### config.mk
export PLATFORM = asap7
export DESIGN_NAME = ensamblador_bytes
export DESIGN_NICKNAME = d
export VERILOG_FILES = /design/src/rtl/ensamblador_bytes_pkg.sv /design/src/rtl/ensamblador_bytes_contador_timeout.sv /design/src/rtl/ensamblador_bytes.sv
export SDC_FILE = /design/constraint.sdc
export NUM_CORES = 1
export LEC_CHECK = 0
export ABC_CLOCK_PERIOD_IN_PS = 943
export BUFFER_PORTS_ARGS = -buffer_cell BUFx2_ASAP7_75t_R
export CAP_MARGIN = 20
export CORE_UTILIZATION = 50
export CORNER = BC
export CTS_CLUSTER_SIZE = 40
export DETAILED_ROUTE_END_ITERATION = 7
export PLACE_DENSITY = 0.72
export SLEW_MARGIN = 10
export SYNTH_ARGS = -nofsm -noshare
export SYNTH_HDL_FRONTEND = slang
export SYNTH_HIERARCHICAL = 1
export SYNTH_MINIMUM_KEEP_SIZE = 0
export SYNTH_SLANG_ARGS = --single-unit
### constraint.sdc
# times in ps, capacitances in fF
create_clock -name i_clk -period 943 [get_ports i_clk]
set_clock_uncertainty 20 [all_clocks]
set_input_delay 0 -clock i_clk [delete_from_list [all_inputs] [get_ports i_clk]]
set_output_delay 0 -clock i_clk [all_outputs]
set_load 2 [all_outputs]
### src/rtl/ensamblador_bytes_pkg.sv
`default_nettype none
// ============================================================================
//  Module      : ensamblador_bytes_pkg
//  Description : Constants and state encoding shared by the UART byte
//                assembler (RX) and the byte splitter (TX).
//                BITS_X_BYTE     - bits per transferred byte
//                estado_t        - ACUMULAR (gathering bytes) / ENTREGAR
//                                  (word offered to the consumer)
//                bytes_x_palabra - bytes per TAM_DATA-bit word
//  Revision    : 1.0 - initial release
// ============================================================================
package ensamblador_bytes_pkg;

    localparam int BITS_X_BYTE = 8;

    typedef enum logic [0:0] {
        ACUMULAR = 1'b0,
        ENTREGAR = 1'b1
    } estado_t;

    function automatic int bytes_x_palabra(input int tam_data);
        return tam_data / BITS_X_BYTE;
    endfunction

endpackage
`default_nettype wire

### src/rtl/ensamblador_bytes_contador_timeout.sv
`default_nettype none
// ============================================================================
//  Module      : contador_timeout
//  Description : Idle-cycle counter for the byte assembler.
//                i_clk     - system clock
//                i_reset   - asynchronous reset, active-low
//                i_clear   - synchronous clear of the count
//                i_run     - count this cycle
//                o_expired - one-cycle pulse on the run cycle in which the
//                            count sits at TIMEOUT_CICLOS-1 (count then
//                            restarts from 0)
//                TIMEOUT_CICLOS=0 removes the counter; o_expired is then 0.
//  Revision    : 1.0 - initial release
// ============================================================================
module contador_timeout #(
    parameter int TIMEOUT_CICLOS = 1000000
) (
    input  logic i_clk,
    input  logic i_reset,
    input  logic i_clear,
    input  logic i_run,
    output logic o_expired
);

    generate
        if (TIMEOUT_CICLOS == 0) begin : g_sin_timeout
            logic w_unused;
            assign w_unused  = ^{i_clk, i_reset, i_clear, i_run};
            assign o_expired = 1'b0;
        end else begin : g_con_timeout
            localparam int CW = $clog2(TIMEOUT_CICLOS + 1);
            localparam logic [CW-1:0] c_LIMITE = CW'(TIMEOUT_CICLOS - 1);

            logic [CW-1:0] r_cuenta;
            logic          w_limite;

            assign w_limite  = (r_cuenta == c_LIMITE);
            assign o_expired = i_run && w_limite && !i_clear;

            always_ff @(posedge i_clk or negedge i_reset) begin
                if (!i_reset) begin
                    r_cuenta <= '0;
                end else if (i_clear || (i_run && w_limite)) begin
                    r_cuenta <= '0;
                end else if (i_run) begin
                    r_cuenta <= r_cuenta + CW'(1);
                end
            end
        end
    endgenerate

endmodule
`default_nettype wire

### src/rtl/ensamblador_bytes.sv
`default_nettype none
// ============================================================================
//  Module      : ensamblador_bytes
//  Description : Pops bytes from a first-word-fall-through RX FIFO and packs
//                each group of BYTES_X_PALABRA bytes into one TAM_DATA word,
//                first byte in the MSBs. The word is offered with a
//                valid/ack handshake; stale partial words are dropped after
//                TIMEOUT_CICLOS idle cycles (0 disables the timeout).
//  Ports       : i_clk, i_reset (async, active-low)
//                i_fifo_empty, i_fifo_byte, o_rd_fifo   - RX FIFO side
//                i_flush                                - sync clear
//                o_palabra, o_palabra_valida, i_palabra_ack - consumer side
//                o_timeout_error   - one-cycle pulse on timeout drop
//                o_bytes_recibidos - bytes in current partial word
//  Revision    : 1.0 - initial release
// ============================================================================
module ensamblador_bytes
    import ensamblador_bytes_pkg::*;
#(
    parameter  int TAM_DATA        = 32,
    parameter  int TIMEOUT_CICLOS  = 1000000,
    localparam int BYTES_X_PALABRA = bytes_x_palabra(TAM_DATA),
    localparam int CNT_W           = $clog2(BYTES_X_PALABRA)
) (
    input  logic                i_clk,
    input  logic                i_reset,
    input  logic                i_fifo_empty,
    input  logic [7:0]          i_fifo_byte,
    output logic                o_rd_fifo,
    input  logic                i_flush,
    input  logic                i_palabra_ack,
    output logic [TAM_DATA-1:0] o_palabra,
    output logic                o_palabra_valida,
    output logic                o_timeout_error,
    output logic [CNT_W-1:0]    o_bytes_recibidos
);

    localparam logic [CNT_W-1:0] c_ULTIMO = CNT_W'(BYTES_X_PALABRA - 1);

    estado_t             r_estado;
    logic [TAM_DATA-1:0] r_shift;
    logic [TAM_DATA-1:0] r_palabra;
    logic [CNT_W-1:0]    r_cuenta;
    logic                r_valida;
    logic                r_error;

    logic                w_pop;
    logic                w_ultimo;
    logic [TAM_DATA-1:0] w_shift_sig;
    logic                w_run;
    logic                w_clear;
    logic                w_expired;

    assign w_pop       = (r_estado == ACUMULAR) && !i_fifo_empty && !i_flush;
    assign w_ultimo    = w_pop && (r_cuenta == c_ULTIMO);
    assign w_shift_sig = {r_shift[TAM_DATA-BITS_X_BYTE-1:0], i_fifo_byte};

    // The idle counter only runs while a partial word is waiting; any pop,
    // flush, empty word or delivery phase keeps it at zero. A pop on the
    // expiry cycle therefore wins over the timeout.
    assign w_clear = i_flush || w_pop || (r_cuenta == '0) || (r_estado != ACUMULAR);
    assign w_run   = !w_clear;

    contador_timeout #(
        .TIMEOUT_CICLOS (TIMEOUT_CICLOS)
    ) u_contador_timeout (
        .i_clk     (i_clk),
        .i_reset   (i_reset),
        .i_clear   (w_clear),
        .i_run     (w_run),
        .o_expired (w_expired)
    );

    always_ff @(posedge i_clk or negedge i_reset) begin
        if (!i_reset) begin
            r_estado  <= ACUMULAR;
            r_shift   <= '0;
            r_palabra <= '0;
            r_cuenta  <= '0;
            r_valida  <= 1'b0;
            r_error   <= 1'b0;
        end else begin
            r_error <= 1'b0;
            if (i_flush) begin
                r_estado <= ACUMULAR;
                r_shift  <= '0;
                r_cuenta <= '0;
                r_valida <= 1'b0;
            end else begin
                case (r_estado)
                    ACUMULAR: begin
                        if (w_pop) begin
                            r_shift <= w_shift_sig;
                            if (w_ultimo) begin
                                r_palabra <= w_shift_sig;
                                r_valida  <= 1'b1;
                                r_cuenta  <= '0;
                                r_estado  <= ENTREGAR;
                            end else begin
                                r_cuenta <= r_cuenta + CNT_W'(1);
                            end
                        end else if (w_expired) begin
                            r_cuenta <= '0;
                            r_shift  <= '0;
                            r_error  <= 1'b1;
                        end
                    end
                    ENTREGAR: begin
                        if (i_palabra_ack) begin
                            r_valida <= 1'b0;
                            r_estado <= ACUMULAR;
                        end
                    end
                    default: r_estado <= ACUMULAR;
                endcase
            end
        end
    end

    assign o_rd_fifo         = w_pop;
    assign o_palabra         = r_palabra;
    assign o_palabra_valida  = r_valida;
    assign o_timeout_error   = r_error;
    assign o_bytes_recibidos = r_cuenta;

endmodule
`default_nettype wire

### asap7_excerpts/config.mk
# Excerpt of asap7/config.mk
# A value set with ?= is a default, which the design's own settings replace.
export DONT_USE_CELLS          = *x1p*_ASAP7* *xp*_ASAP7*
export DONT_USE_CELLS          += SDF* ICG*
export IO_PLACER_H             ?= M4
export IO_PLACER_V             ?= M5
export MIN_ROUTING_LAYER       ?= M2
export MIN_CLK_ROUTING_LAYER   ?= M4
export MAX_ROUTING_LAYER       ?= M7
### asap7_excerpts/tech.lef
# Excerpt of asap7/lef/asap7_tech_1x_201209.lef
LAYER M1
  TYPE ROUTING ;
  DIRECTION VERTICAL ;
  PITCH 0.036 ;
  WIDTH 0.018 ;
END M1
LAYER M2
  TYPE ROUTING ;
  DIRECTION HORIZONTAL ;
  WIDTH 0.018 ;
  PITCH 0.045 0.036 ;
END M2
LAYER M3
  TYPE ROUTING ;
  DIRECTION VERTICAL ;
  PITCH 0.036 ;
  WIDTH 0.018 ;
END M3
LAYER M4
  TYPE ROUTING ;
  DIRECTION HORIZONTAL ;
  PITCH 0.048 ;
  WIDTH 0.024 ;
END M4
LAYER M5
  TYPE ROUTING ;
  DIRECTION VERTICAL ;
  PITCH 0.048 ;
  WIDTH 0.024 ;
END M5
LAYER M6
  TYPE ROUTING ;
  DIRECTION HORIZONTAL ;
  PITCH 0.064 ;
  WIDTH 0.032 ;
END M6
LAYER M7
  TYPE ROUTING ;
  DIRECTION VERTICAL ;
  PITCH 0.064 ;
  WIDTH 0.032 ;
  TYPE ROUTING ;
  DIRECTION VERTICAL ;
END M7
# Excerpt of asap7/lef/asap7sc7p5t_28_R_1x_220121a.lef
SITE asap7sc7p5t
  CLASS CORE ;
  SIZE 0.054 BY 0.270 ;
END asap7sc7p5t
### asap7_excerpts/setRC.tcl
# Excerpt of asap7/setRC.tcl
# Resistance in kohm and capacitance in fF, per um of wire. Final timing uses extracted values instead.
set_layer_rc -layer M2 -resistance 4.62311E-02 -capacitance 1.84542E-01
set_layer_rc -layer M3 -resistance 3.63251E-02 -capacitance 1.53955E-01
set_layer_rc -layer M4 -resistance 2.03083E-02 -capacitance 1.89434E-01
set_layer_rc -layer M5 -resistance 1.93005E-02 -capacitance 1.71593E-01
set_layer_rc -layer M6 -resistance 1.18619E-02 -capacitance 1.76146E-01
set_layer_rc -layer M7 -resistance 1.25311E-02 -capacitance 1.47030E-01
set_wire_rc -signal -resistance 3.23151E-02 -capacitance 1.73323E-01
set_wire_rc -clock -resistance 5.13971E-02 -capacitance 1.44549E-01
### asap7_excerpts/cells.lib
/* An excerpt, not the whole library; the values are those that the flow read. Cells: for some kinds
   of gate, the type with the most total area after synthesis of the first run. Some cells of the
   worst setup path after synthesis of the first run are included. Delay tables are given for some
   arcs of that path. Where several tables fit an arc's edges, the slowest sets its delay; tables
   that set no delay on this path are left out. Further tables are examples, with their first few
   index points only. All files have the units and conditions of the first. Other cells, attributes
   and tables are omitted. */
/* asap7/lib/NLDM/asap7sc7p5t_AO_RVT_FF_nldm_211120.lib.gz */
library (asap7sc7p5t_AO_RVT_FF_nldm_211120) {
  delay_model : table_lookup;
  capacitive_load_unit (1,ff);
  leakage_power_unit : "1pW";
  time_unit : "1ps";
  voltage_unit : "1V";
  nom_temperature : 0;
  nom_voltage : 0.77;
  operating_conditions (PVT_0P77V_0C) {
    process : 1;
    temperature : 0;
    voltage : 0.77;
  }
  lu_table_template (delay_template_7x7_x1) {
    variable_1 : input_net_transition;
    variable_2 : total_output_net_capacitance;
  }
  cell (AO21x1_ASAP7_75t_R) {
    area : 0.08748;
    pin (Y) {
      direction : output;
      function : "(A1 * A2) + (B)";
      timing () {
        related_pin : "B";
        timing_sense : positive_unate;
        timing_type : combinational;
        when : "(!A1 * A2)";
        cell_fall (delay_template_7x7_x1) {
          index_1 ("5, 10, 20, 40, 80, 160, 320");
          index_2 ("0.72, 1.44, 2.88, 5.76, 11.52, 23.04, 46.08");
          values ( \
            "14.9859, 17.1689, 20.9613, 27.8794, 41.2786, 67.9014, 121.083", \
            "16.1007, 18.2854, 22.0666, 28.9953, 42.4014, 69.0261, 122.209", \
            "18.1893, 20.3957, 24.1997, 31.1317, 44.5267, 71.1549, 124.335", \
            "21.4145, 23.7052, 27.5874, 34.5734, 48.0512, 74.688, 127.859", \
            "26.231, 28.6314, 32.6428, 39.769, 53.2913, 80.0352, 133.199", \
            "33.7709, 36.3984, 40.5847, 47.8101, 61.3779, 88.0961, 141.433", \
            "45.2899, 48.1824, 52.787, 60.49, 74.245, 101.124, 154.347" \
          );
        }
      }
    }
    pin (A1) {
      direction : input;
      capacitance : 0.620008;
      rise_capacitance : 0.620008;
      fall_capacitance : 0.611597;
    }
    pin (A2) {
      direction : input;
      capacitance : 0.634173;
      rise_capacitance : 0.634173;
      fall_capacitance : 0.634001;
    }
    pin (B) {
      direction : input;
      capacitance : 0.634463;
      rise_capacitance : 0.626818;
      fall_capacitance : 0.634463;
    }
  }
}
/* asap7/lib/NLDM/asap7sc7p5t_INVBUF_RVT_FF_nldm_220122.lib.gz */
library (asap7sc7p5t_INVBUF_RVT_FF_nldm_211120) {
  lu_table_template (delay_template_7x7_x1) {
    variable_1 : input_net_transition;
    variable_2 : total_output_net_capacitance;
  }
  cell (BUFx4f_ASAP7_75t_R) {
    area : 0.11664;
    pin (Y) {
      direction : output;
      function : "A";
      timing () {
        related_pin : "A";
        timing_sense : positive_unate;
        timing_type : combinational;
        cell_rise (delay_template_7x7_x1) {
          index_1 ("5, 10, 20, 40, 80, 160, 320");
          index_2 ("2.88, 5.76, 11.52, 23.04, 46.08, 92.16, 184.32");
          values ( \
            "12.3425, 14.6753, 18.7598, 26.5801, 41.9685, 72.6494, 133.942", \
            "13.8758, 16.171, 20.2855, 28.1012, 43.4944, 74.1824, 135.469", \
            "16.5135, 18.815, 22.9114, 30.6994, 46.1162, 76.8044, 138.095", \
            "20.0382, 22.4149, 26.6022, 34.4183, 49.7349, 80.5234, 141.855", \
            "24.6329, 27.1057, 31.3138, 39.1636, 54.6129, 85.3131, 146.661", \
            "30.3348, 32.9988, 37.4095, 45.1597, 60.6023, 91.2461, 152.452", \
            "36.7901, 39.8875, 44.6606, 52.694, 67.7352, 98.6292, 159.502" \
          );
        }
      }
    }
    pin (A) {
      direction : input;
      capacitance : 1.08995;
      rise_capacitance : 1.08995;
      fall_capacitance : 1.08939;
    }
  }
  cell (INVx1_ASAP7_75t_R) {
    area : 0.04374;
    pin (Y) {
      direction : output;
      function : "!A";
      timing () {
        related_pin : "A";
        timing_sense : negative_unate;
        timing_type : combinational;
        cell_rise (delay_template_7x7_x1) {
          index_1 ("5, 10, 20, 40, 80, 160, 320");
          index_2 ("0.72, 1.44, 2.88, 5.76, 11.52, 23.04, 46.08");
          values ( \
            "5.14806, 7.10554, 10.9386, 18.4988, 33.611, 63.8098, 124.057", \
            "6.61307, 8.77241, 12.5882, 20.1878, 35.2695, 65.3812, 125.717", \
            "8.68634, 11.5546, 16.0743, 23.6779, 38.7117, 68.7532, 129.057", \
            "11.5826, 15.3862, 21.4407, 30.6086, 45.8807, 76.0423, 136.01", \
            "15.5679, 20.7902, 28.861, 41.2033, 59.6935, 89.9615, 149.886", \
            "21.3729, 28.3053, 39.0587, 55.8996, 80.5968, 117.616, 178.899", \
            "30.1036, 39.2435, 53.6985, 75.924, 109.691, 159.007, 233.942" \
          );
        }
      }
    }
    pin (A) {
      direction : input;
      capacitance : 0.683716;
      rise_capacitance : 0.683678;
      fall_capacitance : 0.683716;
    }
  }
}
/* asap7/lib/NLDM/asap7sc7p5t_OA_RVT_FF_nldm_211120.lib.gz */
library (asap7sc7p5t_OA_RVT_FF_nldm_211120) {
  cell (OA21x2_ASAP7_75t_R) {
    area : 0.10206;
    leakage_power () {
      value : 118.393;
    }
    pin (Y) {
      direction : output;
      function : "(A1 * B) + (A2 * B)";
    }
    pin (A1) {
      direction : input;
      capacitance : 0.618357;
      rise_capacitance : 0.61012;
      fall_capacitance : 0.618357;
    }
    pin (A2) {
      direction : input;
      capacitance : 0.64849;
      rise_capacitance : 0.64849;
      fall_capacitance : 0.648421;
    }
    pin (B) {
      direction : input;
      capacitance : 0.636321;
      rise_capacitance : 0.636321;
      fall_capacitance : 0.629252;
    }
  }
}
/* asap7/lib/NLDM/asap7sc7p5t_SIMPLE_RVT_FF_nldm_211120.lib.gz */
library (asap7sc7p5t_SIMPLE_RVT_FF_nldm_250407) {
  cell (NAND2x1_ASAP7_75t_R) {
    area : 0.08748;
    cell_leakage_power : 73.0228;
    leakage_power () {
      value : 73.0228;
    }
    pin (Y) {
      direction : output;
      function : "(!A) + (!B)";
    }
    pin (A) {
      direction : input;
      capacitance : 1.07898;
      rise_capacitance : 1.07898;
      fall_capacitance : 1.04531;
    }
    pin (B) {
      direction : input;
      capacitance : 1.08055;
      rise_capacitance : 1.07894;
      fall_capacitance : 1.08055;
    }
  }
}
/* asap7/lib/NLDM/asap7sc7p5t_SEQ_RVT_FF_nldm_220123.lib */
library (asap7sc7p5t_SEQ_RVT_FF_nldm_220123) {
  power_lut_template (passive_power_template_7x1) {
    variable_1 : input_transition_time;
  }
  cell (DFFASRHQNx1_ASAP7_75t_R) {
    area : 0.37908;
    leakage_power () {
      value : 190.671;
    }
    pin (QN) {
      direction : output;
      function : "IQN";
    }
    pin (CLK) {
      direction : input;
      capacitance : 0.503152;
      rise_capacitance : 0.503152;
      fall_capacitance : 0.502958;
      internal_power () {
        when : "(!D * !RESETN * !SETN * !QN)";
        rise_power (passive_power_template_7x1) {
          index_1 ("5, 10, 20");
          values ( \
            "0.3345, 0.32966, 0.324972" \
          );
        }
      }
    }
    pin (D) {
      direction : input;
      capacitance : 0.623429;
      rise_capacitance : 0.623429;
      fall_capacitance : 0.620511;
    }
    pin (RESETN) {
      direction : input;
      capacitance : 0.802909;
      rise_capacitance : 0.802909;
      fall_capacitance : 0.800303;
    }
    pin (SETN) {
      direction : input;
      capacitance : 1.16446;
      rise_capacitance : 1.16211;
      fall_capacitance : 1.16446;
    }
    ff (IQN,IQNN) {
      clear : "!SETN";
      clocked_on : "CLK";
      next_state : "!D";
      preset : "!RESETN";
    }
  }
}
## Yosys cells after proc, flatten, opt, wreduce, memory -nomap -nowiden

Cells that the tools add are included.

- Register bits: 81
- Output and inout bits: 37
- Logic and storage cells: 60

- $add $sub $neg: 2
- Equality and inequality tests: 7
- Muxes and demuxes: 25
- Bitwise logic cells: 2
- Reduce and logical (&&, ||, !) cells: 17

Operators with widths:

| operator | count |
|---|---|
| $mux 24 | 4 |
| $mux 20 | 2 |
| $add 20x1->20 const B | 1 |
| $eq 20x20->1 const B | 1 |
| $mux 1 | 12 |
| $mux 2 | 5 |
| $ne 3x3->1 const B | 3 |
| $logic_and 1x1->1 | 5 |
| $logic_or 1x1->1 | 4 |
| $ne 2x2->1 const B | 2 |
| $pmux 1 s2 | 2 |
| $reduce_and 4->1 | 1 |
| $logic_not 1->1 | 3 |
| $reduce_and 3->1 | 1 |
| $reduce_bool 3->1 | 1 |
| $add 2x1->2 const B | 1 |
| $eq 2x2->1 const B | 1 |
| $logic_not 2->1 | 1 |
| $not 1->1 | 2 |
| $reduce_and 2->1 | 1 |

## Logic depth before layout (Yosys ltp)

Gate-level depths: netlist of the first run.

- Depth in word-level cells: 13
- Depth in mapped cells: 14
- Depth with buffers taken out: 11

## Hierarchy

The synthesis of the first run kept the hierarchy.

Modules (own cells, without submodules):

| module | instances | cells each | area an instance (µm²) | sequential area each (µm²) |
|---|---|---|---|---|
| ensamblador_bytes | 1 | 230 | 38.768 | 23.124 |
| contador_timeout | 1 | 120 | 17.467 | 7.582 |

## Worst setup path before layout of the first run

Ideal clock, no wire load.

- Path kind: register to register
- From: register r_estado
- To: register r_shift[16]
- Setup time: 7.2 ps
- Arrival time: 306.5 ps
- Setup slack: 609.3 ps
- Stages on the path, launching flop included: 15
- Path buffers: 3
- Path through: DFFASRHQNx1 > INVx2 > OR3x1 > AO21x1 > INVx1 > NAND2x1 > OR5x1 > OR4x1 > BUFx2 > NOR2x1 > OR2x2 > AO21x1 > BUFx3 > BUFx4f > OAI22x1

- Word-level cells in the longest chain between the ends: 11
- Elaborated cells between the ends (all ways): 15
- Those cells by class: eq/ne (1); mux (3); bitwise (1); reduce/logical (10)

RTL lines:

| item | RTL line | RTL |
|---|---|---|
| start: declaration | ensamblador_bytes.sv:40 | `estado_t r_estado;` |
| start signal: assignment | ensamblador_bytes.sv:76 | `r_estado <= ACUMULAR;` |
| start signal: assignment | ensamblador_bytes.sv:85 | `r_estado <= ACUMULAR;` |
| start signal: assignment | ensamblador_bytes.sv:98 | `r_estado <= ENTREGAR;` |
| $not 1->1 (no line) | n/a |  |
| $logic_and 1x1->1 (2 in a row) | ensamblador_bytes.sv:54 | `assign w_pop = (r_estado == ACUMULAR) && !i_fifo_empty && !i_flush;` |
| $logic_or 1x1->1 (2 in a row) | ensamblador_bytes.sv:61 | `assign w_clear = i_flush \|\| w_pop \|\| (r_cuenta == '0) \|\| (r_estado != ACUMULAR);` |
| $logic_or 1x1->1 (*) | ensamblador_bytes.sv:61 |  |
| net w_clear | ensamblador_bytes.sv:51 | `logic w_clear;` |
| $logic_not 1->1 (*) | ensamblador_bytes.sv:62 | `assign w_run = !w_clear;` |
| net w_run | ensamblador_bytes.sv:50 | `logic w_run;` |
| $logic_and 1x1->1 | ensamblador_bytes_contador_timeout.sv:38 | `assign o_expired = i_run && w_limite && !i_clear;` |
| $logic_and 1x1->1 (*) | ensamblador_bytes_contador_timeout.sv:38 |  |
| net w_expired | ensamblador_bytes.sv:52 | `logic w_expired;` |
| $reduce_bool 3->1 (no line) (*) | n/a |  |
| $reduce_and 2->1 (no line) (*) | n/a |  |
| end signal: assignment | ensamblador_bytes.sv:93 | `r_shift <= w_shift_sig;` |
| end: declaration | ensamblador_bytes.sv:41 | `logic [TAM_DATA-1:0] r_shift;` |

Mark *: on every way through the listed nets, which the timed path passes. The rest lies on a longest branch. The select of a mux whose other input is x is not followed.
A chain may end at the register's enable or synchronous reset.

## Worst setup path after layout of the first run

- From: register r_estado
- To: register r_shift[23]

The elaborated chain is that of the path after synthesis.

## The excerpt's cells in the synthesized netlist of the first run

Cells by type:

| cell | count | area of all instances (µm²) |
|---|---|---|
| DFFASRHQNx1 | 81 | 30.705 |
| NAND2x1 | 31 | 2.712 |
| OA21x2 | 24 | 2.449 |
| INVx1 | 52 | 2.274 |
| AO21x1 | 10 | 0.875 |
| BUFx4f | 1 | 0.117 |
| types not in the excerpt (29) | 151 | 17.102 |
| total | 350 | 56.235 |

## Slew, load and delay along the worst setup path after synthesis of the first run

Ideal clock, no wire load.

- Path kind: register to register
- Launch clock arrival: 0.0 ps

Arc by arc:

| cell | pins | transitions | input transition (ps) | load capacitance (fF) | arc delay (ps) | arrival at the output (ps) |
|---|---|---|---|---|---|---|
| DFFASRHQNx1 | CLK->QN | rise->rise | 0.0 | 5.51 | 53.6 | 53.6 |
| INVx2 | A->Y | rise->fall | 42.4 | 2.35 | 11.4 | 65.0 |
| OR3x1 | A->Y | fall->fall | 14.4 | 0.63 | 20.2 | 85.2 |
| AO21x1 | B->Y | fall->fall | 8.2 | 3.56 | 23.3 | 108.5 |
| INVx1 | A->Y | fall->rise | 20.8 | 3.15 | 17.0 | 125.5 |
| NAND2x1 | B->Y | rise->fall | 22.9 | 0.56 | 7.2 | 132.7 |
| OR5x1 | E->Y | fall->fall | 9.2 | 0.61 | 31.7 | 164.4 |
| OR4x1 | C->Y | fall->fall | 11.1 | 1.15 | 27.8 | 192.2 |
| BUFx2 | A->Y | fall->fall | 12.3 | 6.52 | 22.7 | 214.9 |
| NOR2x1 | B->Y | fall->rise | 19.2 | 1.20 | 10.8 | 225.7 |
| OR2x2 | B->Y | rise->rise | 13.9 | 1.72 | 16.6 | 242.3 |
| AO21x1 | A2->Y | rise->rise | 8.8 | 0.69 | 13.4 | 255.6 |
| BUFx3 | A->Y | rise->rise | 8.3 | 7.71 | 19.0 | 274.6 |
| BUFx4f | A->Y | rise->rise | 18.5 | 11.03 | 22.2 | 296.7 |
| OAI22x1 | B1->Y | rise->fall | 19.7 | 0.62 | 9.7 | 306.5 |

- Arrival time: 306.5 ps
- Required time: 915.8 ps
- Setup slack: 609.3 ps

==> results of run 1 <==
[area by class of cell]
cell class / count / area [µm²]
clock buffers: 13 / 1.210
clock inverters: 3 / 0.2770
fillers: 561 / 39.03
inverters: 57 / 2.595
multi-input cells: 189 / 20.06
flip-flops and latches: 81 / 30.71
well taps: 76 / 2.216
tie cells: 81 / 3.543
repair buffers: 115 / 8.398
[power by group]
| part | total [µW] | switching (µW) | internal, µW |
|---|---|---|---|
| combinational | 63.8 | 32.9 | 30.9 |
| clock | 74.6 | 44.8 | 29.8 |
| sequential | 109 | 5.87 | 103 |
[state kept, by name (all words and copies together) (netlist names)]
signal	flops
r_shift	24
o_timeout_error	1
u_contador_timeout/g_con_timeout.r_cuenta	20
o_bytes_recibidos	2
o_palabra_valida	1
o_palabra	32
r_estado	1
[path summary, 6_finish.rpt]
| kind | to | depth (start not counted) | start | slack, ps |
|---|---|---|---|---|
| min | o_palabra[4] | 7 | i_fifo_byte[4] | 2 |
| min in group asynchronous | u_contador_timeout/g_con_timeout.r_cuenta[14] | 7 | i_reset | 9 |
| max in group asynchronous | o_palabra[20] | 7 | i_reset | 847 |
| min reg2reg | r_shift[19] | 1 | r_shift[19] | 21 |
| max reg2reg | r_shift[23] | 11 | r_estado | 545 |
| max | r_shift[23] | 11 | r_estado | 545 |
[cell families after synthesis]
family / after synthesis / share of synthesized area [%]
and+or+nand+nor: 111 / 18.90
xor gates and xnor gates: 5 / 1.452
buffers and inverters: 78 / 9.567
AOI/OAI and AO/OA: 73 / 15.32
DFF: 81 / 54.60
other: 2 / 0.1556
[routing by layer]
layer | wire length, µm | global-route usage (%)
M2 | 391 | 18.41
M5 | 28 | 2.901
M6 | 0 | 0
M7 | 0 | 0
M4 | 90 | 2.268
M3 | 468 | 14.66
[placed cells by master, fill, tap and decap left out, drive strengths merged]
| cell type | count |
|---|---|
| OR4 | 10 |
| OR2 | 7 |
| DFFASRHQN | 81 |
| AO31 | 1 |
| AO22 | 8 |
| OR3 | 17 |
| OR5 | 8 |
| OAI21 | 9 |
| TIEHI | 81 |
| AOI21 | 1 |
| NOR2 | 4 |
| AND4 | 16 |
| AND3 | 5 |
| AO221 | 2 |
| AO21 | 12 |
| BUF | 128 |
| NAND2 | 31 |
| NOR3 | 1 |
| XNOR2 | 3 |
| OA21 | 24 |
| OAI22 | 16 |
| INV | 60 |
| XOR2 | 2 |
| AND5 | 1 |
| AND2 | 11 |
[worst reg2reg max path: stages (launching register included)]
cell         delay [ps]
DFFASRHQNx1          63
INVx2                14
OR3x1                22
AO21x1               24
INVx1                19
NAND2x1               8
OR5x1                32
OR4x1                65
NOR2x1               20
OR2x2                20
AO21x1               62
OAI22x1              23
[metrics by stage]
step | utilization [%] | hold slack, ps | setup WS [ps]
after floorplan | - | -36.90 | 609.3
after global placement | 58.11 | -7.581 | 562.9
after detailed placement | 58.11 | -7.160 | 553.9
after CTS | 63.81 | 0.3017 | 548.1
after global routing | 63.87 | 0.3551 | 534.7
final | 63.87 | 2.020 | 545.1
==> flow_metrics.tcl, run 1 <==
set metrics [dict create \
    layout.nets 547 \
    yosysWarnings 33 \
    fin_cells 615 \
    yosys-top-cells-count "DFFASRHQNx1, INVx1, NAND2x1" \
    track_usage_pct 7.723 \
    die_w_um 12.61 \
    fin_crit_ps 397.9 \
    cpMostUsedCell "AO21x1" \
    worstSetupPathType "flip-flop to flip-flop" \
    p_total_uw 247.1 \
    max_freq_mhz 2513 \
    min_period_over_period_pct 42.19 \
    post-dp-hpwl_um 649.9 \
    fin_area_um2 69.01 \
    synth_top_area_cell "DFFASRHQNx1" \
    avgRoutedWirePerCell_um 1.593 \
    syn_area_per_cell_um2 0.1607 \
    cp_cell_sequence "INVx2 > OR3x1 > AO21x1 > INVx1 > NAND2x1 > OR5x1 > OR4x1 > NOR2x1 > OR2x2 > AO21x1 > OAI22x1" \
    required_ps 963 \
    maxCapViolCount 0 \
    root_buffer "BUFx2" \
    vias 3839 \
    rsz0062_at_grt "false" \
    clkLatencyLatePin_ps 48 \
    drtIter0Drc 134 \
    synth_cell_types 35 \
    grt_pass1_wl_um 1639 \
    ios 50 \
    fp-row-count 38 \
    end_kind "flip-flop" \
    first_global_vias 3550 \
    powerDensity_nw_per_um2 3581 \
    critPathMaxStageDelay_ps 65 \
    portBuffers 49 \
    relSlewSlack_pct 29.65 \
    antenna_cells 0 \
    setup_violations 0 \
    path_clk_slew_ps 30 \
    htreeDepth 3 \
    path_max_fanout 20 \
    critPathSlowestCell "OR4x1" \
    drive_gt1_share_pct 35.06 \
    postCtsSetupBuffers 0 \
    leakage_uw 0.02959 \
    synth_cells 350 \
    cp-start-kind "flip-flop" \
    routabilityCongestion 0.5531 \
    ir_drop_mv 1.799 \
    ys_top_cells_by_area "DFFASRHQNx1, NAND2x1, OA21x2" \
    critPathTopFamily "simple AND/OR/NAND/NOR gates" \
    ys_seq_area_share_pct 54.60 \
    clockBufferDepth 2 \
    numCtsBuffers 9 \
    synth.most_common_cell "DFFASRHQNx1" \
    overflow 0 \
    dieArea_um2 158.9 \
    placed_area_um2 62.78 \
    status "finished clean" \
    dieHeight_um 12.61 \
    avgViaCountPerCell 6.242 \
    grt_max_degree 57 \
    core_um2 108.0 \
    drc 0 \
    finalHoldViolations 0 \
    hp-class "input port to flip-flop" \
    synthesis.area_um2 56.24 \
    synth_ff_type "DFFASRHQNx1" \
    cts_tree "done" \
    arrival_ps 418 \
    holdBufCountCts 64 \
    synth_top_area_share_pct 54.60 \
    tightest_slew_ps 225.1 \
    tns_ps 0 \
    synth-async-reset-ratio_pct 100.0 \
    path_buf_inv 2 \
    dp.cells 534 \
    drtPass1Iterations 4 \
    area_delta_synth_final_pct 22.71 \
    cts.sinks 81 \
    postRouteWirelength_um 980 \
    drtAntennaViolNets 0 \
    cts_resized 0 \
    ys_seq_elements 81 \
    start_util_pct 52.05 \
    drv_slew 0 \
]
No activity file was read; power rests on OpenSTA's default activity.
==> inputs of run 2 (changes only) <==
--- a/config.mk
+++ b/config.mk
@@ -5,14 +5,14 @@
 export SDC_FILE = /design/constraint.sdc
 export NUM_CORES = 1
 export LEC_CHECK = 0
-export ABC_CLOCK_PERIOD_IN_PS = 943
+export ABC_CLOCK_PERIOD_IN_PS = 360
 export BUFFER_PORTS_ARGS = -buffer_cell BUFx2_ASAP7_75t_R
 export CAP_MARGIN = 20
 export CORE_UTILIZATION = 50
 export CORNER = BC
 export CTS_CLUSTER_SIZE = 40
 export DETAILED_ROUTE_END_ITERATION = 7
-export PLACE_DENSITY = 0.72
+export PLACE_DENSITY = 0.74
 export SLEW_MARGIN = 10
 export SYNTH_ARGS = -nofsm -noshare
 export SYNTH_HDL_FRONTEND = slang
==> constraint.sdc (replaced) <==
# times in ps, capacitances in fF
create_clock -name i_clk -period 360 [get_ports i_clk]
set_clock_uncertainty 20 [all_clocks]
set_input_delay 0 -clock i_clk [delete_from_list [all_inputs] [get_ports i_clk]]
set_output_delay 0 -clock i_clk [all_outputs]
set_load 2 [all_outputs]
==> run 2 against run 1 <==
Sequential share of layout area decreased by 0.14 points. Via count increased by 1.8%. First-iteration DRC count increased by 3.7%. Power increased to 2.6 times the previous value. Clock-buffer cell count decreased by 1. Combinational power increased to 2.6 times the previous value. Global-route usage increased by 0.12 points. Clock power increased to 2.6 times the previous value. Final cell count increased by 0.33%. Fmax increased by 23%. Critical path type unchanged.
==> flow_metrics.tcl, run 2 (synthesis gave the netlist of run 1 again) <==
set metrics [dict create \
    status "finished clean" \
    min_period_over_period_pct 89.68 \
    post-dp-hpwl_um 658.1 \
    path_clk_slew_ps 28 \
    clockBufferDepth 2 \
    root_buffer "BUFx2" \
    leakage_uw 0.02997 \
    avgViaCountPerCell 6.335 \
    use_m4_pct 2.244 \
    tightest_slew_ps 202.0 \
    rsz0062_at_grt "false" \
    drive_gt1_share_pct 35.30 \
    grt_pass1_wl_um 1662 \
    cts_resized 0 \
    powerDensity_nw_per_um2 9356 \
    required_ps 383 \
    relSlewSlack_pct 36.88 \
    grtUsagem2_pct 18.32 \
    cp_cell_sequence "INVx2 > OR3x1 > AO21x1 > INVx1 > NAND2x1 > OR5x1 > OR4x1 > NOR2x1 > OR2x2 > AO21x1 > BUFx3 > OAI22x1" \
    layout_common_cells "BUFx2, DFFASRHQNx1, TIEHIx1, INVx1, NAND2x1" \
    p_total_uw 647.7 \
    avgRoutedWirePerCell_um 1.650 \
    largest_reg_flops 32 \
    top_usage_layer "M2" \
    antenna_cells 0 \
    setup_violations 0 \
    max_freq_mhz 3097 \
    critPathTopFamily "simple AND/OR/NAND/NOR gates" \
    ir_drop_mv 4.801 \
    postRouteWirelength_um 1018 \
    worstSetupPathType "flip-flop to flip-flop" \
    tns_ps 0 \
    first_global_vias 3593 \
    dieHeight_um 12.61 \
    p_comb_share_pct 25.9 \
    p_seq_share_pct 44.0 \
    holdBufCountCts 61 \
    start_util_pct 52.05 \
    routabilityCongestion 0.5358 \
    arrival_ps 346 \
    cts.sinks 81 \
    drv_slew 0 \
    swShare_pct 34.30 \
    drtIter0Drc 139 \
    fp-row-count 38 \
    htreeDepth 3 \
    numCtsBuffers 9 \
    end_kind "flip-flop" \
    dieArea_um2 158.9 \
    portBuffers 49 \
    hp-class "input port to flip-flop" \
    vias 3909 \
    grt_max_degree 54 \
    ios 50 \
    switching_power_uw 222.1 \
    track_usage_pct 7.841 \
    postCtsSetupBuffers 0 \
    layout_commonest_cell "BUFx2" \
    m3_usage_pct 15.45 \
    finalHoldViolations 0 \
    core_um2 108.0 \
    drtPass1Iterations 3 \
    path_buf_inv 3 \
    cts_tree "done" \
    path_max_fanout 16 \
    area_delta_synth_final_pct 23.10 \
    layout.nets 550 \
    overflow 0 \
    critPathMaxStageDelay_ps 63 \
    critPathSlowestCell "DFFASRHQNx1" \
    cp-start-kind "flip-flop" \
    cpMostUsedCell "AO21x1" \
    maxCapViolCount 0 \
    clkLatencyLatePin_ps 48 \
    die_w_um 12.61 \
    fin_crit_ps 322.8 \
    utilization_pct 64.08 \
    drtAntennaViolNets 0 \
    intPower_uw 425.5 \
    clkPwrFrac_pct 30.0 \
    drc 0 \
]
==> run 2: layer usage <==
metal | wire [µm] | vias up
M7 | 0 | -
M6 | 0 | 0
M5 | 26 | 0
M4 | 85 | 30
M3 | 503 | 221
M2 | 402 | 2190
M1 | - | 1468
==> run 2: per-stage QoR <==
step | hold slack [ps] | cells | worst slack [ps] | area, µm²
2_1_floorplan | -36.90 | 429 | 26.32 | 59.69
3_3_place_gp | -3.411 | 538 | 49.91 | 63.13
3_5_place_dp | -3.153 | 538 | 44.02 | 63.13
4_1_cts | 0.1335 | 614 | 39.24 | 69.01
5_1_grt | 0.4997 | 617 | 29.48 | 69.23
6_report | 2.405 | 617 | 37.15 | 69.23
==> run 2: path summary, 6_finish.rpt <==
| kind | end | slack (ps) | depth (start not counted) | start |
|---|---|---|---|---|
| min in group asynchronous | u_contador_timeout/g_con_timeout.r_cuenta[7] | 11 | 7 | i_reset |
| hold / removal | o_timeout_error | 2 | 7 | i_flush |
| hold reg to reg | r_shift[10] | 19 | 1 | r_shift[2] |
| setup reg to reg | r_shift[12] | 37 | 12 | r_estado |
| max in group asynchronous | o_palabra[21] | 266 | 7 | i_reset |
| setup / recovery | r_shift[12] | 37 | 12 | r_estado |
==> run 2: layout make-up <==
| class | count | area (µm²) |
|---|---|---|
| clock inverters | 3 | 0.2916 |
| inverters | 57 | 2.595 |
| multi-input cells | 189 | 20.06 |
| fillers | 519 | 38.81 |
| clock buffers | 12 | 1.137 |
| flip-flops and latches | 81 | 30.71 |
| tie cells | 81 | 3.543 |
| repair buffers | 118 | 8.675 |
| well taps | 76 | 2.216 |
==> run 2: power by group through the flow <==
| stage | combinational, µW | clock (µW) | sequential, µW |
|---|---|---|---|
| CTS | 168 | 196 | 285 |
| finish | 168 | 194 | 285 |
| global route | 177 | 205 | 287 |
| floorplan | 102 | 0 | 290 |
| detailed placement | 154 | 0 | 293 |
| global placement | 153 | 0 | 292 |
==> run 2: worst reg2reg max path: stages, from the launching register on <==
cell and delay [ps]:
DFFASRHQNx1 63, INVx2 13, OR3x1 21, AO21x1 24, INVx1 18, NAND2x1 8
OR5x1 32, OR4x1 31, NOR2x1 11, OR2x2 17, AO21x1 14, BUFx3 28
OAI22x1 18
==> inputs of run 3 (changes only) <==
--- a/config.mk
+++ b/config.mk
@@ -5,6 +5,7 @@
 export SDC_FILE = /design/constraint.sdc
 export NUM_CORES = 1
 export LEC_CHECK = 0
+export ABC_AREA = 1
 export ABC_CLOCK_PERIOD_IN_PS = 360
 export BUFFER_PORTS_ARGS = -buffer_cell BUFx2_ASAP7_75t_R
 export CAP_MARGIN = 20
@@ -12,7 +13,7 @@
 export CORNER = BC
 export CTS_CLUSTER_SIZE = 40
 export DETAILED_ROUTE_END_ITERATION = 7
-export PLACE_DENSITY = 0.74
+export PLACE_DENSITY = 0.73
 export SLEW_MARGIN = 10
 export SYNTH_ARGS = -nofsm -noshare
 export SYNTH_HDL_FRONTEND = slang
==> run 3 against run 2 <==
Sequential power down 16%. Critical path depth is 1 lower. Synthesized cell count grew 37%. Power is 1.6% lower. Utilization shrank 1.8 points. Area after synthesis is 26% higher. Largest cell class is now multi-input combinational cells.
==> flow_metrics.tcl, run 3 <==
set metrics [dict create \
    first_global_vias 4479 \
    tns_ps 0 \
    layout_commonest_cell "BUFx2" \
    post-dp-hpwl_um 858.3 \
    root_buffer "BUFx4" \
    hp-class "input port to asynchronous set/reset pin" \
    start_util_pct 51.48 \
    finalHoldViolations 0 \
    synth-adder-area-share_pct 0 \
    synth_top_area_cell "DFFASRHQNx1" \
    status "finished clean" \
    ys_seq_area_share_pct 43.24 \
    maxCapViolCount 0 \
    avgViaCountPerCell 6.072 \
    cts.sinks 81 \
    dp.cells 680 \
    end_kind "flip-flop" \
    synthesis.area_um2 71.01 \
    overflow 0 \
    area_delta_synth_final_pct 21.03 \
    postCtsSetupBuffers 0 \
    postRouteWirelength_um 1241 \
    yosysWarnings 33 \
    min_period_over_period_pct 83.36 \
    yosys-top-cells-count "DFFASRHQNx1, INVx1, OAI21x1" \
    core_um2 137.9 \
    synth.most_common_cell "DFFASRHQNx1" \
    fin_cells 773 \
    drtAntennaViolNets 0 \
    layout.nets 695 \
    setup_violations 0 \
    ir_drop_mv 2.351 \
    utilization_pct 62.30 \
    ys_seq_elements 81 \
    ys_top_cells_by_area "DFFASRHQNx1, OAI21x1, NAND3x1" \
    critPathSlowestCell "DFFASRHQNx1" \
    setup_slack_ps 59.90 \
    synth-xor-area-share_pct 0.9035 \
    synth-async-reset-ratio_pct 100.0 \
    max_freq_mhz 3332 \
    synth_cells 481 \
    routabilityCongestion 0.5367 \
    fin_crit_ps 300.1 \
    relSlewSlack_pct 59.70 \
    drtPass1Iterations 3 \
    grt_max_degree 47 \
    fp-row-count 43 \
    cp_cell_sequence "INVx2 > NOR2x1 > NAND2x1 > NOR2x1 > AND4x1 > AND2x2 > AND4x1 > OAI21x1 > NAND2x2 > OAI21x1 > BUFx2" \
    track_usage_pct 8.242 \
    syn_area_per_cell_um2 0.1476 \
    rsz0062_at_grt "false" \
    path_clk_slew_ps 19 \
    required_ps 385 \
    tightest_slew_ps 129.0 \
    drv_slew 0 \
    powerDensity_nw_per_um2 7418 \
    drtIter0Drc 94 \
    path_buf_inv 2 \
    dp_slack_ps 76.29 \
    die_w_um 13.92 \
    largest_reg_flops 32 \
    grt_pass1_wl_um 2084 \
    numCtsBuffers 9 \
    path_max_fanout 26 \
    vias 4694 \
    synth_top_area_share_pct 43.24 \
    dieHeight_um 13.92 \
    worstSetupPathType "flip-flop to flip-flop" \
    drc 0 \
    arrival_ps 325 \
    synth_ff_type "DFFASRHQNx1" \
    critPathTopFamily "simple AND/OR/NAND/NOR gates" \
    yosys.area_share.simple_pct 33.45 \
    synth_compound_area_share_pct 12.57 \
    drive_gt1_share_pct 31.44 \
    dieArea_um2 193.7 \
    synth_cell_types 27 \
    clockBufferDepth 2 \
    cp-start-kind "flip-flop" \
    antenna_cells 0 \
    portBuffers 49 \
    avgRoutedWirePerCell_um 1.605 \
    cts_tree "done" \
    ios 50 \
    critPathMaxStageDelay_ps 54 \
    clkLatencyLatePin_ps 48 \
    synth_comb_area_leader "simple AND/OR/NAND/NOR gates" \
    htreeDepth 3 \
    layout_common_cells "BUFx2, DFFASRHQNx1, TIEHIx1, INVx1, OAI21x1" \
    leakage_uw 0.04002 \
]
[run 3: cell types whose count changed after synthesis, sizes merged, moves of 16 or more]
| cell | before | now |
|---|---|---|
| OAI22 | 16 | 0 |
| OA21 | 24 | 0 |
| NOR2 | 4 | 37 |
| INV | 57 | 90 |
| NAND2 | 31 | 92 |
| NAND3 | 0 | 38 |
| OAI21 | 9 | 64 |
[run 3: kinds of logic (layout without fill, tap and decap cells)]
logic type             after synthesis  after routing
other                                2             81
flip-flops                          81             81
AND/OR/NAND/NOR                    206            206
XOR/XNOR                             4              4
AO/OA/AOI/OAI                       78             78
buffers and inverters              110            237
[run 3: layer usage]
layer / routed length (µm) / up-vias / global-route usage [%]
M2: 473 / 2601 / 19.12
M7: 0 / - / 0
M1: - / 1802 / -
M4: 109 / 36 / 2.072
M6: 0 / 0 / 0
M3: 622 / 255 / 16.30
M5: 36 / 0 / 2.997
[run 3: metrics by stage]
stage	instance area [µm²]	hold WS (ps)	power (µW)
floorplan	74.46	-36.90	347.1
global placement	78.32	-9.968	375.3
detailed placement	78.32	-10.18	376.6
CTS	85.93	4.598	638.7
global route	85.93	5.793	657.8
finish	85.93	2.089	637.5
[run 3: area by class of cell]
type	count	area, µm²
inverter	90	4.184
tap	86	2.508
tie	81	3.543
clock inverter	2	0.1895
timing repair buffer	131	9.681
sequential	81	30.71
multi-input combinational	288	33.32
clock buffer	14	1.808
fill	739	51.99
[run 3: worst register-to-register path: stages (launching register included)]
cell	delay [ps]
DFFASRHQNx1	54
INVx2	18
NOR2x1	14
NAND2x1	9
NOR2x1	17
AND4x1	24
AND2x2	15
AND4x1	24
OAI21x1	12
NAND2x2	52
OAI21x1	20
BUFx2	18
[run 3: power by group]
group	switching, µW	internal (µW)
Combinational	93.8	55.0
Sequential	11.4	228
Clock	120	129
[run 3: worst paths after layout]
check,startpoint,end,slack (ps),cells past startpoint
max,r_estado,r_shift[4],60,11
min in group i_clk,i_fifo_byte[0],o_palabra[0],7,8
min,i_reset,r_shift[2],2,6
max in group asynchronous,i_reset,o_palabra[30],278,6
max reg2reg,r_estado,r_shift[4],60,11
min reg2reg,r_shift[21],r_shift[21],18,1
[run 3: repair_timing]
item / in CTS / in global routing
hold buffers: 77 / 0
resized for setup: 0 / 0
hold endpoints to repair: 71 / 0
